## src/rtl/uart_pkg.sv

```systemverilog
// Shared definitions for the UART frame parser.
//   SOF      : start-of-frame marker byte
//   MAX_LEN  : largest payload length a frame may declare
//   state_t  : parser FSM encoding
//   gap_cycles() : inter-byte timeout in clock cycles
package uart_pkg;

  localparam logic [7:0] SOF     = 8'h55;
  localparam int         MAX_LEN = 16;

  typedef enum logic [1:0] {
    ST_IDLE    = 2'd0,
    ST_LEN     = 2'd1,
    ST_PAYLOAD = 2'd2,
    ST_CSUM    = 2'd3
  } state_t;

  // One character is 10 bits on the line (start + 8 data + stop).
  function automatic int gap_cycles(input int clk_freq, input int bps,
                                    input int gap_bytes);
    return (clk_freq / bps) * 10 * gap_bytes;
  endfunction

endpackage

```

## src/rtl/uart_gap_timer.sv

```systemverilog
// Inter-byte silence timer.
//   clk, rst_n : clock and synchronous active-low reset
//   clear      : restart the count (a byte arrived)
//   enable     : count only while a frame is in progress; held at zero otherwise
//   expire     : high while the count has reached GAP_CYC
module uart_gap_timer #(
  parameter int GAP_CYC = 17360
) (
  input  logic clk,
  input  logic rst_n,
  input  logic clear,
  input  logic enable,
  output logic expire
);

  localparam int               CNT_W = $clog2(GAP_CYC + 1);
  localparam logic [CNT_W-1:0] LIMIT = CNT_W'(GAP_CYC);

  logic [CNT_W-1:0] count;

  always_ff @(posedge clk) begin
    if (!rst_n) begin
      count <= '0;
    end else if (clear || !enable) begin
      count <= '0;
    end else if (count != LIMIT) begin
      count <= count + 1'b1;
    end
  end

  assign expire = enable && (count == LIMIT);

endmodule

```

## src/rtl/uart_frame_parser.sv

```systemverilog
// Parses frames of the form SOF, LEN, LEN payload bytes, CSUM from a byte
// stream and holds one verified payload for a consumer.
//   sys_clk, sys_rst_n : clock, synchronous active-low reset
//   uart_data/uart_done: byte and byte-ready (pulse or level) from the receiver
//   rd_addr/rd_data    : payload buffer read port, one-cycle latency
//   pkt_valid/pkt_len  : held frame present and its payload length
//   pkt_ack            : consumer releases the held frame
//   err_csum/err_len/err_gap/drop : single-cycle error and discard pulses
//   busy               : a frame is being parsed
module uart_frame_parser
  import uart_pkg::*;
#(
  parameter int CLK_FREQ  = 50000000,
  parameter int UART_BPS  = 115200,
  parameter int GAP_BYTES = 4
) (
  input  logic       sys_clk,
  input  logic       sys_rst_n,
  input  logic [7:0] uart_data,
  input  logic       uart_done,
  input  logic [3:0] rd_addr,
  output logic [7:0] rd_data,
  output logic       pkt_valid,
  output logic [4:0] pkt_len,
  input  logic       pkt_ack,
  output logic       err_csum,
  output logic       err_len,
  output logic       err_gap,
  output logic       drop,
  output logic       busy
);

  localparam int GAP_CYC = gap_cycles(CLK_FREQ, UART_BPS, GAP_BYTES);

  state_t     state, state_nxt;
  logic       uart_done_q;
  logic       byte_stb, take, len_ok, gap_expire;
  logic       len_bad, csum_bad, csum_good, gap_hit, buf_we;
  logic [4:0] len_q;
  logic [3:0] idx;
  logic [7:0] csum;
  logic [7:0] mem [MAX_LEN];

  // Edge detect so a held-high uart_done counts as one byte.
  assign byte_stb = uart_done & ~uart_done_q;
  // A held frame blocks all new input; those bytes are reported via drop.
  assign take     = byte_stb & ~pkt_valid;
  assign len_ok   = (uart_data != 8'd0) && (uart_data <= 8'(MAX_LEN));
  assign busy     = (state != ST_IDLE);

  uart_gap_timer #(
    .GAP_CYC (GAP_CYC)
  ) u_gap (
    .clk    (sys_clk),
    .rst_n  (sys_rst_n),
    .clear  (byte_stb),
    .enable (busy),
    .expire (gap_expire)
  );

  always_ff @(posedge sys_clk) begin
    if (!sys_rst_n) state <= ST_IDLE;
    else            state <= state_nxt;
  end

  always_comb begin
    state_nxt = state;
    len_bad   = 1'b0;
    csum_bad  = 1'b0;
    csum_good = 1'b0;
    gap_hit   = 1'b0;
    buf_we    = 1'b0;
    // A timeout wins over a byte landing on the same cycle.
    if (gap_expire) begin
      gap_hit   = 1'b1;
      state_nxt = ST_IDLE;
    end else if (take) begin
      unique case (state)
        ST_IDLE: begin
          if (uart_data == SOF) state_nxt = ST_LEN;
        end
        ST_LEN: begin
          if (len_ok) begin
            state_nxt = ST_PAYLOAD;
          end else begin
            len_bad   = 1'b1;
            state_nxt = ST_IDLE;
          end
        end
        ST_PAYLOAD: begin
          buf_we = 1'b1;
          if ((5'(idx) + 5'd1) == len_q) state_nxt = ST_CSUM;
        end
        ST_CSUM: begin
          state_nxt = ST_IDLE;
          if (uart_data == csum) csum_good = 1'b1;
          else                   csum_bad  = 1'b1;
        end
        default: state_nxt = ST_IDLE;
      endcase
    end
  end

  always_ff @(posedge sys_clk) begin
    if (!sys_rst_n) begin
      uart_done_q <= 1'b1;
      pkt_valid   <= 1'b0;
      pkt_len     <= '0;
      err_csum    <= 1'b0;
      err_len     <= 1'b0;
      err_gap     <= 1'b0;
      drop        <= 1'b0;
      csum        <= '0;
      len_q       <= '0;
      idx         <= '0;
      rd_data     <= '0;
    end else begin
      uart_done_q <= uart_done;
      err_csum    <= csum_bad;
      err_len     <= len_bad;
      err_gap     <= gap_hit;
      drop        <= byte_stb & pkt_valid;
      rd_data     <= mem[rd_addr];
      if (csum_good) begin
        pkt_valid <= 1'b1;
        pkt_len   <= len_q;
      end else if (pkt_valid && pkt_ack) begin
        pkt_valid <= 1'b0;
      end
      // The checksum starts from LEN itself.
      if (take && state == ST_LEN) begin
        len_q <= uart_data[4:0];
        csum  <= uart_data;
        idx   <= '0;
      end
      if (buf_we) begin
        csum <= csum + uart_data;
        idx  <= idx + 4'd1;
      end
    end
  end

  // Buffer is not reset: a reset only abandons framing state.
  always_ff @(posedge sys_clk) begin
    if (buf_we) mem[idx] <= uart_data;
  end

endmodule

```

## config.mk

```make
export PLATFORM = ihp-sg13g2
export DESIGN_NAME = uart_frame_parser
export DESIGN_NICKNAME = d
export VERILOG_FILES = /design/src/rtl/uart_pkg.sv /design/src/rtl/uart_gap_timer.sv /design/src/rtl/uart_frame_parser.sv
export SDC_FILE = /design/constraint.sdc
export NUM_CORES = 1
export LEC_CHECK = 0
export BUFFER_PORTS_ARGS = -buffer_cell sg13g2_buf_1
export CORE_UTILIZATION = 35
export CTS_BUF_LIST = sg13g2_buf_4 sg13g2_buf_8
export DETAILED_ROUTE_END_ITERATION = 12
export SYNTH_ARGS = -nofsm -noshare
export SYNTH_HDL_FRONTEND = slang
export SYNTH_SLANG_ARGS = --single-unit
```

## constraint.sdc

```tcl
create_clock -name sys_clk -period 1.5 [get_ports sys_clk]
set_clock_uncertainty 0.1 [all_clocks]
set_input_delay 0.075 -clock sys_clk [delete_from_list [all_inputs] [get_ports sys_clk]]
set_output_delay 0.075 -clock sys_clk [all_outputs]
set_load 0.01 [all_outputs]
```

Word level (Yosys, flattened, before mapping)
Memory sizes are Yosys's and may differ from the RTL's. A register that Yosys moved wholly into a read port is not among the register bits.
Cells that the tools add are included.
- RAM bits: 128
- bits in latches: 0
- output and inout port bits: 19
- logic and storage cells: 76
- register bits: 45
- input port bits: 16
- memories: 1
- memory bits (read-only): 0
- mux-type cells: 22
- shifts and indexed selects: 0
- div/mod/pow operators: 0
- reductions and logical operators: 17
- bitwise gates (word level): 9
- multiply operators: 0
- add/sub/neg operators: 4
- magnitude comparators: 1
- eq/ne operators: 10
- memories (memory ; words ; bits a word ; read ports ; clocked after Yosys merged registers in ; wr ports ; RTL line ; RTL):
    mem ; 16 ; 8 ; 1 ; 1 ; 1 ; uart_frame_parser.sv:42 ; logic [7:0] mem [MAX_LEN];
- operators with widths (operator ; count):
    $mux W8 ; 2
    $add A15 B1 Y15 const B ; 1
    $eq A15 B15 Y1 const B ; 1
    $ne A15 B15 Y1 const B ; 1
    $mux W1 ; 14
    $add A8 B8 Y8 ; 1
    $eq A8 B7 Y1 const B ; 1
    $eq A8 B8 Y1 ; 1
    $le A8 B5 Y1 const B ; 1
    $mux W4 ; 2
    $pmux W2 S4 ; 1
    $reduce_bool A8 Y1 ; 1
    $reduce_or A4 Y1 ; 2
    $mux W2 ; 3
    $not A1 Y1 ; 6
    $reduce_bool A2 Y1 ; 3
    $add A4 B1 Y5 const B ; 1
    $eq A5 B5 Y1 ; 1
    $add A4 B1 Y4 const B ; 1
    $eq A2 B2 Y1 const B ; 2
    $logic_and A1 B1 Y1 ; 4
    $ne A2 B2 Y1 const B ; 2
    $reduce_or A2 Y1 ; 2
    $and A1 B1 Y1 ; 3
    other kinds (5) ; 6

Depth between registers and ports, before layout
Gate-level depths: netlist of the first run.
- depth in word-level cells: 7
- gate-level depth with buffers: 10
- depth with buffers taken out: 6

Cells and area by module
A second synthesis of the first run with hierarchy kept.
- cell total of the unflattened synthesis: 745
- area total of the unflattened synthesis: 16136.9 um^2
- modules (own cells, without submodules) (module ; cells each ; times used ; area each (um^2) ; seq. area each (um^2)):
    uart_frame_parser ; 654 ; 1 ; 14620.1 ; 8132.1
    uart_gap_timer ; 91 ; 1 ; 1516.8 ; 734.8

Worst setup path after synthesis of the first run
OpenSTA, ideal clock, no wires.
- path kind: reg2reg
- start point: register pkt_valid
- end point: memory mem[11][2]
- slack: 0.086 ns
- required time: 1.278 ns
- cell stages (with the launch flop): 10
- path buffers: 3
- library setup time: 0.122 ns
- arrival time: 1.192 ns
- cells stage by stage: dfrbpq_1 -> inv_1 -> nand4_1 -> a21o_1 -> buf_8 -> or2_1 -> buf_2 -> nor3_2 -> buf_8 -> mux2_1
- longest elaborated chain between the ends: 6
- RTL lines (item ; RTL line ; RTL):
    start: declaration ; uart_frame_parser.sv:23 ; output logic pkt_valid,
    start signal: assignment ; uart_frame_parser.sv:107 ; pkt_valid <= 1'b0;
    start signal: assignment ; uart_frame_parser.sv:125 ; pkt_valid <= 1'b1;
    start signal: assignment ; uart_frame_parser.sv:128 ; pkt_valid <= 1'b0;
    $not A1 Y1 ; uart_frame_parser.sv:47 ; assign take = byte_stb & ~pkt_valid;
    $and A1 B1 Y1 ; uart_frame_parser.sv:47 ;
    $mux W1 ; uart_frame_parser.sv:77 ; end else if (take) begin
    $mux W1 ; uart_frame_parser.sv:74 ; if (gap_expire) begin
    $mux W1 ; uart_frame_parser.sv:145 ; if (buf_we) mem[idx] <= uart_data;
    $mux W1 (implied by the code) ; uart_frame_parser.sv:145 ;
    end: declaration ; uart_frame_parser.sv:42 ;
Every way passes these cells.

Final worst setup path of the first run
- start point: register csum[2]
- end point: register pkt_len[3]
- longest elaborated chain between the ends: 5
- RTL lines (item ; RTL line ; RTL):
    start: declaration ; uart_frame_parser.sv:41 ; logic [7:0] csum;
    start signal: assignment ; uart_frame_parser.sv:133 ; csum <= uart_data;
    start signal: assignment ; uart_frame_parser.sv:137 ; csum <= csum + uart_data;
    $eq A8 B8 Y1 ; uart_frame_parser.sv:96 ; if (uart_data == csum) csum_good = 1'b1;
    $mux W1 ; uart_frame_parser.sv:96 ;
    $mux W1 ; uart_frame_parser.sv:78 ; unique case (state)
    $mux W1 ; uart_frame_parser.sv:77 ;
    $mux W1 ; uart_frame_parser.sv:74 ;
    end signal: assignment ; uart_frame_parser.sv:126 ; pkt_len <= len_q;
    end: declaration ; uart_frame_parser.sv:24 ; output logic [4:0] pkt_len,
Every way passes these cells.
A chain may end at the register's enable or synchronous reset.

==> flow_metrics.env, run 1 <==
export IMPL_outcome="finished with violations"
export IMPL_violations="fanout limit"
export IMPL_cts_sinks=181
export IMPL_wire_per_inst_um=26.83
export IMPL_cp_max_fo=8
export IMPL_hold_path_startpoint="uart_done"
export IMPL_drc=0
export IMPL_synth_seq_cells=181
export IMPL_yosysUniqueCellTypes=36
export IMPL_ios=35
export IMPL_arrival_ns=1.51
export IMPL_placed_cell_area_um2=18640
export IMPL_grt_max_degree=17
export IMPL_drv_slew=0
export IMPL_ys_warnings_count=1
export IMPL_path_clk_slew_ns=0.03
export IMPL_reg2reg_slack_ns=0.07
export IMPL_grt_pass1_wl_um=46340
export IMPL_r2r_cells=8
export IMPL_n_antenna_cell=0
export IMPL_slew_headroom_pct=86.60
export IMPL_p_per_area_nw_per_um2=530.4
export IMPL_die_w_um=252.9
export IMPL_grt_setup_unrepaired="yes"
export IMPL_finalHoldViolations=0
export IMPL_syn_area_um2=16630
export IMPL_max_freq_mhz=697.7
export IMPL_cp_end_kind="register"
export IMPL_cts_root_buffer="buf_8"
export IMPL_initial_core_util_pct=35.49
export IMPL_cp_required_ns=1.58
export IMPL_finish_utilization_pct=43.26
export IMPL_crit_start="csum[2]$_SDFFE_PN0P_"
export IMPL_fin_crit_sh_pct=95.55
export IMPL_num_tap_cells=0
export IMPL_via_per_inst=5.707
export IMPL_power_mw=10.75
export IMPL_fin_crit_ns=1.433
export IMPL_gr_total_overflow=0
export IMPL_clock_latency_ns=0.30
export IMPL_routed_wl_um=29830
export IMPL_grt_pass1_vias=6820
export IMPL_worstHoldPathType="primary input to register"
export IMPL_critPathKind="register to register"
export IMPL_fin_setup_tns_ns=0
export IMPL_grt_usage_pct=6.177
export IMPL_seq_area_frac_synth_pct=53.33
export IMPL_core_area_um2=46850
export IMPL_die_area_um2=63980
export IMPL_p_leak_nw=1771
export IMPL_cts_tree="done"
export IMPL_drive_above_1_share_pct=11.69
export IMPL_layout_nets=1119
export IMPL_setup_viol=0
export IMPL_grt_antenna_before_repair=0
export IMPL_ant_nets=0
export IMPL_num_vias=6346
export IMPL_rows=57
export IMPL_drv_fanout=1
export IMPL_whs_ns=0.02479
export IMPL_drv_cap=0
export IMPL_routabilityCongestion=0.4668
export IMPL_worst_pin_slew_ns=0.3359
export IMPL_syn_avg_cell_area_um2=21.59
export IMPL_vdd_ir_drop_worst_v=0.005626
export IMPL_cp_start_kind="register"
export IMPL_crit_end="pkt_len[3]$_SDFFE_PN0P_"
export IMPL_dieHeight_um=252.9
export IMPL_design_area_um2=20270
export IMPL_htree_levels=5
export IMPL_syn_to_final_growth_pct=21.91
export IMPL_io_buffers=34
export IMPL_rr_endpoint="pkt_len[3]$_SDFFE_PN0P_"
export IMPL_firstDrtPassIters=4
export IMPL_dr_first_iter_drc_count=254
export IMPL_syn_inst=770
export IMPL_dp_hpwl_um=22190
export IMPL_clockBufferDepth=3
export IMPL_cts_buffers=49
export IMPL_reg2reg_from="csum[2]$_SDFFE_PN0P_"
==> Yosys cell counts (all sizes together) <==
| library cell | n | area, um^2 |
|---|---|---|
| buf | 82 | 805.6 |
| nor4 | 14 | 185.1 |
| nor2 | 50 | 370.1 |
| dfrbpq | 181 | 8867 |
| mux4 | 40 | 1524 |
| nor2b | 4 | 39.92 |
| a21oi | 35 | 323.0 |
| xnor2 | 16 | 232.2 |
| nand2b | 15 | 136.1 |
| a221oi | 8 | 116.1 |
| mux2 | 117 | 2123 |
| or2 | 4 | 36.29 |
| and2 | 15 | 136.1 |
| nand3 | 11 | 99.79 |
| nand2 | 57 | 413.7 |
| a21o | 4 | 50.80 |
| or4 | 1 | 14.52 |
| nor3 | 17 | 168.7 |
| xor2 | 10 | 145.2 |
| a22oi | 4 | 43.39 |
| o21ai | 35 | 317.5 |
| inv | 19 | 103.4 |
| nand4 | 12 | 130.6 |
| or3 | 5 | 63.50 |
| and3 | 7 | 88.91 |
| nand3b | 2 | 25.40 |
| and4 | 4 | 58.06 |
| tiehi | 1 | 7.258 |
==> per-layer routing <==
layer	vias to the layer above	wire length (um)	track usage (%)
Metal4	0	633	0.04052
Metal2	2867	15240	14.48
Metal5	-	0	0
Metal1	3397	-	-
Metal3	82	13960	10.56
==> how the worst min path moves through the flow <==
| stage | end | depth (start not counted) |
|---|---|---|
| after floorplan | uart_done_q$_SDFF_PN1_ | 1 |
| after global placement | uart_done_q$_SDFF_PN1_ | 2 |
| after detailed placement | uart_done_q$_SDFF_PN1_ | 2 |
| after CTS | drop$_SDFF_PN0_ | 4 |
| after global routing | drop$_SDFF_PN0_ | 4 |
| final | drop$_SDFF_PN0_ | 4 |
==> timing repair <==
item	CTS	global route
hold buffers	4	0
endpoints found under the hold margin	6	0
setup buffers	1	16
pin swaps	0	20
endpoints found under the setup margin	8	86
resized for setup	2	40
==> state kept, by name (all words and copies together), names as in the netlist <==
register / cells
len_q: 5
drop: 1
pkt_valid: 1
uart_done_q: 1
rd_data: 8
state: 2
err_len: 1
err_gap: 1
pkt_len: 5
idx: 4
err_csum: 1
mem: 128
csum: 8
u_gap.count: 15
==> worst max-delay path, cell delays in order, from the launching register on <==
cell,delay [ns]
dfrbpq_2,0.22
xnor2_1,0.10
nand4_1,0.15
nor4_2,0.22
buf_2,0.13
and3_2,0.17
buf_8,0.10
nand2b_1,0.08
a21oi_2,0.05
==> layout by cell type, fill, tap and decap left out, types with 8 or more instances in the layout <==
master / instances
tiehi: 181
nand2_1: 53
a221oi_1: 8
a21oi_1: 29
xor2_1: 10
buf_8: 71
mux2_1: 117
o21ai_1: 35
buf_4: 12
buf_1: 131
inv_1: 29
and2_1: 14
nor2_1: 46
buf_2: 15
dfrbpq_1: 175
nand4_1: 12
nor4_1: 10
nand3_1: 11
mux4_1: 40
nand2b_1: 14
nor3_1: 15
xnor2_1: 16
==> per-stage QoR <==
stage,setup slack [ns],cells
2_1_floorplan,0.08574,950
3_3_place_gp,-0.004594,1032
3_5_place_dp,-0.07175,1032
4_1_cts,0.01342,1097
5_1_grt,-0.05728,1112
6_report,0.06682,1112
==> power by group <==
part	internal [mW]	total, mW	switching, mW
registers	6.53	6.54	0.000659
logic	0.172	0.374	0.201
clock network	2.41	3.84	1.43
total	9.12	10.8	1.63
==> cell families after synthesis <==
logic type / count (synthesis) / share of synthesized area [%]
AND/OR/NAND/NOR: 218 / 11.83
flip-flops: 181 / 53.33
buffers and inverters: 101 / 5.468
multiplexers: 157 / 21.94
AO/OA/AOI/OAI: 86 / 5.118
XOR/XNOR: 26 / 2.270
other: 1 / 0.04365
==> final cells by class <==
class                   instances  area [um^2]
clock buffers                  49         1156
clock inverters                11        59.88
fillers                      2763        26580
inverters                      19        105.2
multi-input cells             487         6911
flip-flops and latches        181         8878
tie cells                     181         1314
repair buffers                184         1845
Power figures use the tool's default switching activity.
==> run 2: changes to the inputs <==
==> constraint.sdc (replaced) <==
create_clock -name sys_clk -period 1.5 [get_ports sys_clk]
set_clock_uncertainty 0.1 [all_clocks]
set_input_delay 0.225 -clock sys_clk [delete_from_list [all_inputs] [get_ports sys_clk]]
set_output_delay 0.225 -clock sys_clk [all_outputs]
set_load 0.01 [all_outputs]
==> run 2 against run 1 <==
Effect of this change:
- the flow still finishes with violations (fanout limit)
- sequential share of layout area is 0.084 points higher
- combinational power is essentially flat
- sequential power is essentially flat
- register-to-register slack barely moved
- non-clock buffer count grew 3
- count of clock-buffer cells in the layout stayed put
- worst setup slack lost 0.0034 ns
- critical endpoint is now idx[3]$_SDFFE_PN0P_
==> flow_metrics.env, run 2 (synthesis gave the netlist of run 1 again) <==
export IMPL_outcome="finished with violations"
export IMPL_violations="fanout limit"
export IMPL_final_cell_mix="tiehi (181), dfrbpq_1 (177), buf_1 (137), mux2_1 (117), buf_8 (68)"
export IMPL_cp_max_fo=8
export IMPL_grt_pass1_vias=6791
export IMPL_cp_end_kind="register"
export IMPL_htree_levels=5
export IMPL_crit_cells=9
export IMPL_syn_to_final_growth_pct=21.63
export IMPL_drv_cap=0
export IMPL_via_per_inst=5.710
export IMPL_drv_fanout=1
export IMPL_path_clk_slew_ns=0.03
export IMPL_wirelength_metal2_um=15430
export IMPL_dieHeight_um=252.9
export IMPL_cts_root_buffer="buf_8"
export IMPL_holdBufCountCts=0
export IMPL_drive_above_1_share_pct=10.94
export IMPL_core_area_um2=46850
export IMPL_drc=0
export IMPL_cts_buffers=49
export IMPL_n_antenna_cell=0
export IMPL_path_delay_family="simple AND/OR/NAND/NOR gates"
export IMPL_worstHoldPathCells=3
export IMPL_reg_largest_list="mem (128), u_gap.count (15)"
export IMPL_dp_hpwl_um=22260
export IMPL_top_register="mem"
export IMPL_crit_buf_inv=3
export IMPL_firstDrtPassIters=4
export IMPL_largest_reg_flops=128
export IMPL_finalHoldViolations=0
export IMPL_gr_total_overflow=0
export IMPL_slew_headroom_pct=86.75
export IMPL_fin_crit_ns=1.437
export IMPL_die_area_um2=63980
export IMPL_p_per_area_nw_per_um2=532.0
export IMPL_place_inst=1048
export IMPL_clockBufferDepth=3
export IMPL_num_tap_cells=0
export IMPL_placed_cell_area_um2=18820
export IMPL_slowest_stage="dfrbpq_1"
export IMPL_grt_max_degree=17
export IMPL_cp_required_ns=1.57
export IMPL_rows=57
export IMPL_wl_metal3_um=14080
export IMPL_wire_per_inst_um=26.98
export IMPL_vdd_ir_drop_worst_v=0.005032
export IMPL_stdcell_count=1115
export IMPL_p_leak_nw=1774
export IMPL_setup_viol=0
export IMPL_ios=35
export IMPL_critPathKind="register to register"
export IMPL_route_metal4_wl_um=568
export IMPL_dr_first_iter_drc_count=303
export IMPL_worst_pin_slew_ns=0.3321
export IMPL_ant_nets=0
export IMPL_whs_ns=0.04928
export IMPL_drv_slew=0
export IMPL_final_common_cell="tiehi"
export IMPL_max_stage_delay_ns=0.18
export IMPL_worstHoldPathType="primary input to register"
export IMPL_die_w_um=252.9
export IMPL_cts_sinks=181
export IMPL_grt_usage_pct=6.193
export IMPL_arrival_ns=1.51
export IMPL_cts_tree="done"
export IMPL_routed_wl_um=30090
export IMPL_cp_start_kind="register"
export IMPL_grt_antenna_before_repair=0
export IMPL_clock_latency_ns=0.31
export IMPL_fin_ws_ns=0.06345
export IMPL_grt_pass1_wl_um=46280
export IMPL_pre_cts_ws_ns=-0.1402
export IMPL_routabilityCongestion=0.4734
export IMPL_r2r_cells=9
export IMPL_fin_crit_sh_pct=95.77
export IMPL_num_fill_cells=2758
export IMPL_layout_nets=1122
export IMPL_io_buffers=34
export IMPL_num_vias=6367
export IMPL_max_freq_mhz=696.1
export IMPL_design_area_um2=20220
export IMPL_power_mw=10.76
export IMPL_grt_setup_unrepaired="yes"
export IMPL_initial_core_util_pct=35.49
export IMPL_worstPathCellList="nand2b_1, nor4_2, buf_2, a21oi_2, buf_1, buf_8, nor2_2, o21ai_1, a21oi_1"
run 2: cell count changes in the layout (fill, tap and decap cells not counted), moves of 2 or more:
cell	delta
dfrbpq_1	+2
dfrbpq_2	-2
nand2_2	-4
buf_2	+2
dlygate4sd3_1	-4
buf_1	+6
a21oi_2	-3
nand2_1	+4
buf_8	-3
a21oi_1	+3
run 2: area by class of cell:
class / instances / area [um^2] / area share (%)
clock buffers: 49 / 1156 / 5.716
inverters: 19 / 105.2 / 0.5204
flip-flops and latches: 181 / 8874 / 43.89
tie cells: 181 / 1314 / 6.496
repair buffers: 187 / 1831 / 9.053
clock inverters: 11 / 59.88 / 0.2961
multi-input cells: 487 / 6882 / 34.03
run 2: per-stage QoR:
step / utilization, % / TNS (ns)
after CTS: 42.82 / 0
after floorplan: - / 0
after detailed placement: 40.17 / -7.974
after global routing: 43.16 / -0.3258
after global placement: 40.17 / -2.966
final: 43.16 / 0
run 2: report_power, final:
part	internal, mW	switching [mW]
clock network	2.41	1.44
logic	0.169	0.202
registers	6.54	0.000744
total	9.12	1.64
run 2: worst register-to-register path, stage delays in order (launching register included):
cell	delay, ns
dfrbpq_1	0.18
nand2b_1	0.09
nor4_2	0.18
buf_2	0.13
a21oi_2	0.09
buf_1	0.10
buf_8	0.09
nor2_2	0.16
o21ai_1	0.11
a21oi_1	0.08
run 2: metal layers:
| metal | vias up | track usage, % | part of all wire [%] |
|---|---|---|---|
| Metal5 | - | 0 | 0.027 |
| Metal2 | 2867 | 14.27 | 51 |
| Metal3 | 95 | 10.78 | 47 |
| Metal1 | 3401 | - | - |
| Metal4 | 4 | 0.04727 | 1.9 |
run 2: repair_timing:
item / 4_1_cts / 5_1_grt
gates resized for setup: 3 / 26
endpoints found under the setup margin: 14 / 87
setup buffers: 2 / 6
pin swaps: 3 / 19
run 2: path summary, 6_finish.rpt:
| path | startpoint | to | slack [ns] |
|---|---|---|---|
| setup / recovery | u_gap.count[3]$_SDFFE_PP0P_ | idx[3]$_SDFFE_PN0P_ | 0.06 |
| hold / removal | sys_rst_n | pkt_valid$_SDFFE_PN0P_ | 0.05 |
| setup reg to reg | u_gap.count[3]$_SDFFE_PP0P_ | idx[3]$_SDFFE_PN0P_ | 0.06 |
| hold reg to reg | mem[8][5]$_DFFE_PP_ | mem[8][5]$_DFFE_PP_ | 0.18 |
==> run 3: changes to the inputs <==
==> constraint.sdc (replaced) <==
create_clock -name sys_clk -period 1.5 [get_ports sys_clk]
set_clock_uncertainty 0.1 [all_clocks]
set_input_delay 0 -clock sys_clk [delete_from_list [all_inputs] [get_ports sys_clk]]
set_output_delay 0 -clock sys_clk [all_outputs]
set_load 0.01 [all_outputs]
==> run 3 against run 2 <==
Effect of this change:
- first-iteration DRC count rose by 5.0%
- wire length rose by 0.89%
- sequential share of layout area fell by 0.064 points
- global-route usage barely moved
- final cell count rose by 0.18%
- critical endpoint is now mem[9][7]$_DFFE_PP_
- register-to-register slack barely moved
- the flow still finishes with violations (fanout limit)
- design area rose by 0.13%
==> flow_metrics.env, run 3 (synthesis gave the netlist of run 1 again) <==
export IMPL_num_vias=6413
export IMPL_worstHoldPathCells=4
export IMPL_cp_end_kind="register"
export IMPL_p_per_area_nw_per_um2=531.2
export IMPL_cts_buffers=49
export IMPL_largest_reg_flops=128
export IMPL_die_area_um2=63980
export IMPL_setup_viol=0
export IMPL_core_area_um2=46850
export IMPL_grt_max_degree=17
export IMPL_drive_above_1_share_pct=11.10
export IMPL_finish_utilization_pct=43.22
export IMPL_cp_start_kind="register"
export IMPL_slew_headroom_pct=86.73
export IMPL_num_fill_cells=2761
export IMPL_wire_per_inst_um=27.17
export IMPL_stdcell_count=1117
export IMPL_arrival_ns=1.53
export IMPL_use_metal2_pct=14.37
export IMPL_layout_nets=1124
export IMPL_final_cell_mix="tiehi (181), dfrbpq_1 (178), buf_1 (131), mux2_1 (117), buf_8 (65)"
export IMPL_use_metal3_pct=10.78
export IMPL_dr_first_iter_drc_count=318
export IMPL_slowest_stage="dfrbpq_2"
export IMPL_drc=0
export IMPL_fin_crit_ns=1.435
export IMPL_fin_setup_tns_ns=0
export IMPL_grt_setup_unrepaired="yes"
export IMPL_max_stage_delay_ns=0.18
export IMPL_drv_cap=0
export IMPL_worst_pin_slew_ns=0.3326
export IMPL_firstDrtPassIters=4
export IMPL_ios=35
export IMPL_top_usage_layer="Metal2"
export IMPL_gr_total_overflow=0
export IMPL_cts_tree="done"
export IMPL_syn_to_final_growth_pct=21.78
export IMPL_die_w_um=252.9
export IMPL_cts_sinks=181
export IMPL_clockBufferDepth=3
export IMPL_num_tap_cells=0
export IMPL_reg2reg_from="uart_done_q$_SDFF_PN1_"
export IMPL_routabilityCongestion=0.4754
export IMPL_grt_pass1_vias=6775
export IMPL_outcome="finished with violations"
export IMPL_clock_latency_ns=0.31
export IMPL_routed_wl_um=30350
export IMPL_worstHoldPathType="primary input to register"
export IMPL_grt_antenna_before_repair=0
export IMPL_grt_pass1_wl_um=46170
export IMPL_n_antenna_cell=0
export IMPL_final_common_cell="tiehi"
export IMPL_cp_max_fo=6
export IMPL_critPathKind="register to register"
export IMPL_finalHoldViolations=0
export IMPL_grtUsagemetal4_pct=0.09454
export IMPL_ant_nets=0
export IMPL_reg_largest_list="mem (128), u_gap.count (15)"
export IMPL_htree_levels=5
export IMPL_hold_path_startpoint="uart_data[0]"
export IMPL_io_buffers=34
export IMPL_grt_usage_pct=6.226
export IMPL_whs_ns=0.02694
export IMPL_p_leak_nw=1770
export IMPL_holdPathEnd="csum[0]$_SDFFE_PN0P_"
export IMPL_fin_crit_sh_pct=95.69
export IMPL_top_register="mem"
export IMPL_cp_required_ns=1.59
export IMPL_place_inst=1029
export IMPL_rows=57
export IMPL_drv_slew=0
export IMPL_vdd_ir_drop_worst_v=0.006614
export IMPL_rr_endpoint="mem[9][7]$_DFFE_PP_"
export IMPL_worstPathCellList="nor2b_2, nand4_1, buf_1, a21oi_2, buf_8, nand4_1, buf_8, buf_2, mux2_1"
export IMPL_dp_hpwl_um=21890
export IMPL_drv_fanout=1
export IMPL_dieHeight_um=252.9
export IMPL_via_per_inst=5.741
export IMPL_max_freq_mhz=696.7
export IMPL_power_mw=10.75
export IMPL_cts_root_buffer="buf_8"
export IMPL_violations="fanout limit"
export IMPL_reg2reg_slack_ns=0.06
export IMPL_crit_start="uart_done_q$_SDFF_PN1_"
export IMPL_r2r_cells=9
export IMPL_initial_core_util_pct=35.49
export IMPL_path_clk_slew_ns=0.03
-- run 3: changes by cell type in the layout (fill, tap and decap cells not counted), moves of 2 or more --
cell / change
nor4_1: -2
buf_2: +6
buf_4: -2
buf_8: -3
buf_1: -6
nor4_2: +2
nand2_2: +2
dlygate4sd3_1: +8
nand2_1: -2
-- run 3: area by class of cell --
type	instances	area (um^2)	area share, %
sequential	181	8872	43.82
multi-input combinational	487	6915	34.15
timing repair buffer	189	1827	9.024
tie	181	1314	6.488
clock buffer	49	1156	5.708
inverter	19	103.4	0.5108
clock inverter	11	59.88	0.2957
-- run 3: how the worst max path moves through the flow --
stage | slack [ns] | to | cells after the start
5_1_grt | -0.06 | mem[11][7]$_DFFE_PP_ | 7
3_3_place_gp | -0.06 | csum[6]$_SDFFE_PN0P_ | 7
6_report | 0.06 | mem[9][7]$_DFFE_PP_ | 9
3_5_place_dp | -0.04 | csum[6]$_SDFFE_PN0P_ | 7
4_1_cts | 0.002 | csum[0]$_SDFFE_PN0P_ | 7
2_1_floorplan | 0.09 | mem[11][2]$_DFFE_PP_ | 9
-- run 3: timing repair --
item / CTS / global route
hold endpoints to repair: 13 / 0
pin swaps: 3 / 13
gates resized for setup: 1 / 37
endpoints found under the setup margin: 3 / 131
setup buffers: 4 / 16
hold buffers: 8 / 0
-- run 3: layer usage --
metal	up-vias	wire, um
Metal1	3409	-
Metal2	2900	15710
Metal3	104	14070
Metal4	0	576
Metal5	-	0
-- run 3: critical path, delay by kind of cell (launching register included) --
family          cells  cell delay, ns
simple gates        3            0.38
buf+inv             4            0.44
flops               1            0.18
mux                 1            0.12
compound gates      1            0.09
-- run 3: report_power, final --
group | switching (mW) | internal [mW]
Clock | 1.44 | 2.41
Sequential | 0.000676 | 6.53
Combinational | 0.199 | 0.167
Total | 1.64 | 9.12
-- run 3: through the flow --
| step | area, um^2 | setup WS (ns) |
|---|---|---|
| 2_1_floorplan | 17930 | 0.08574 |
| 3_3_place_gp | 18520 | -0.05635 |
| 3_5_place_dp | 18520 | -0.03696 |
| 4_1_cts | 19900 | 0.002126 |
| 5_1_grt | 20250 | -0.06153 |
| 6_report | 20250 | 0.06472 |
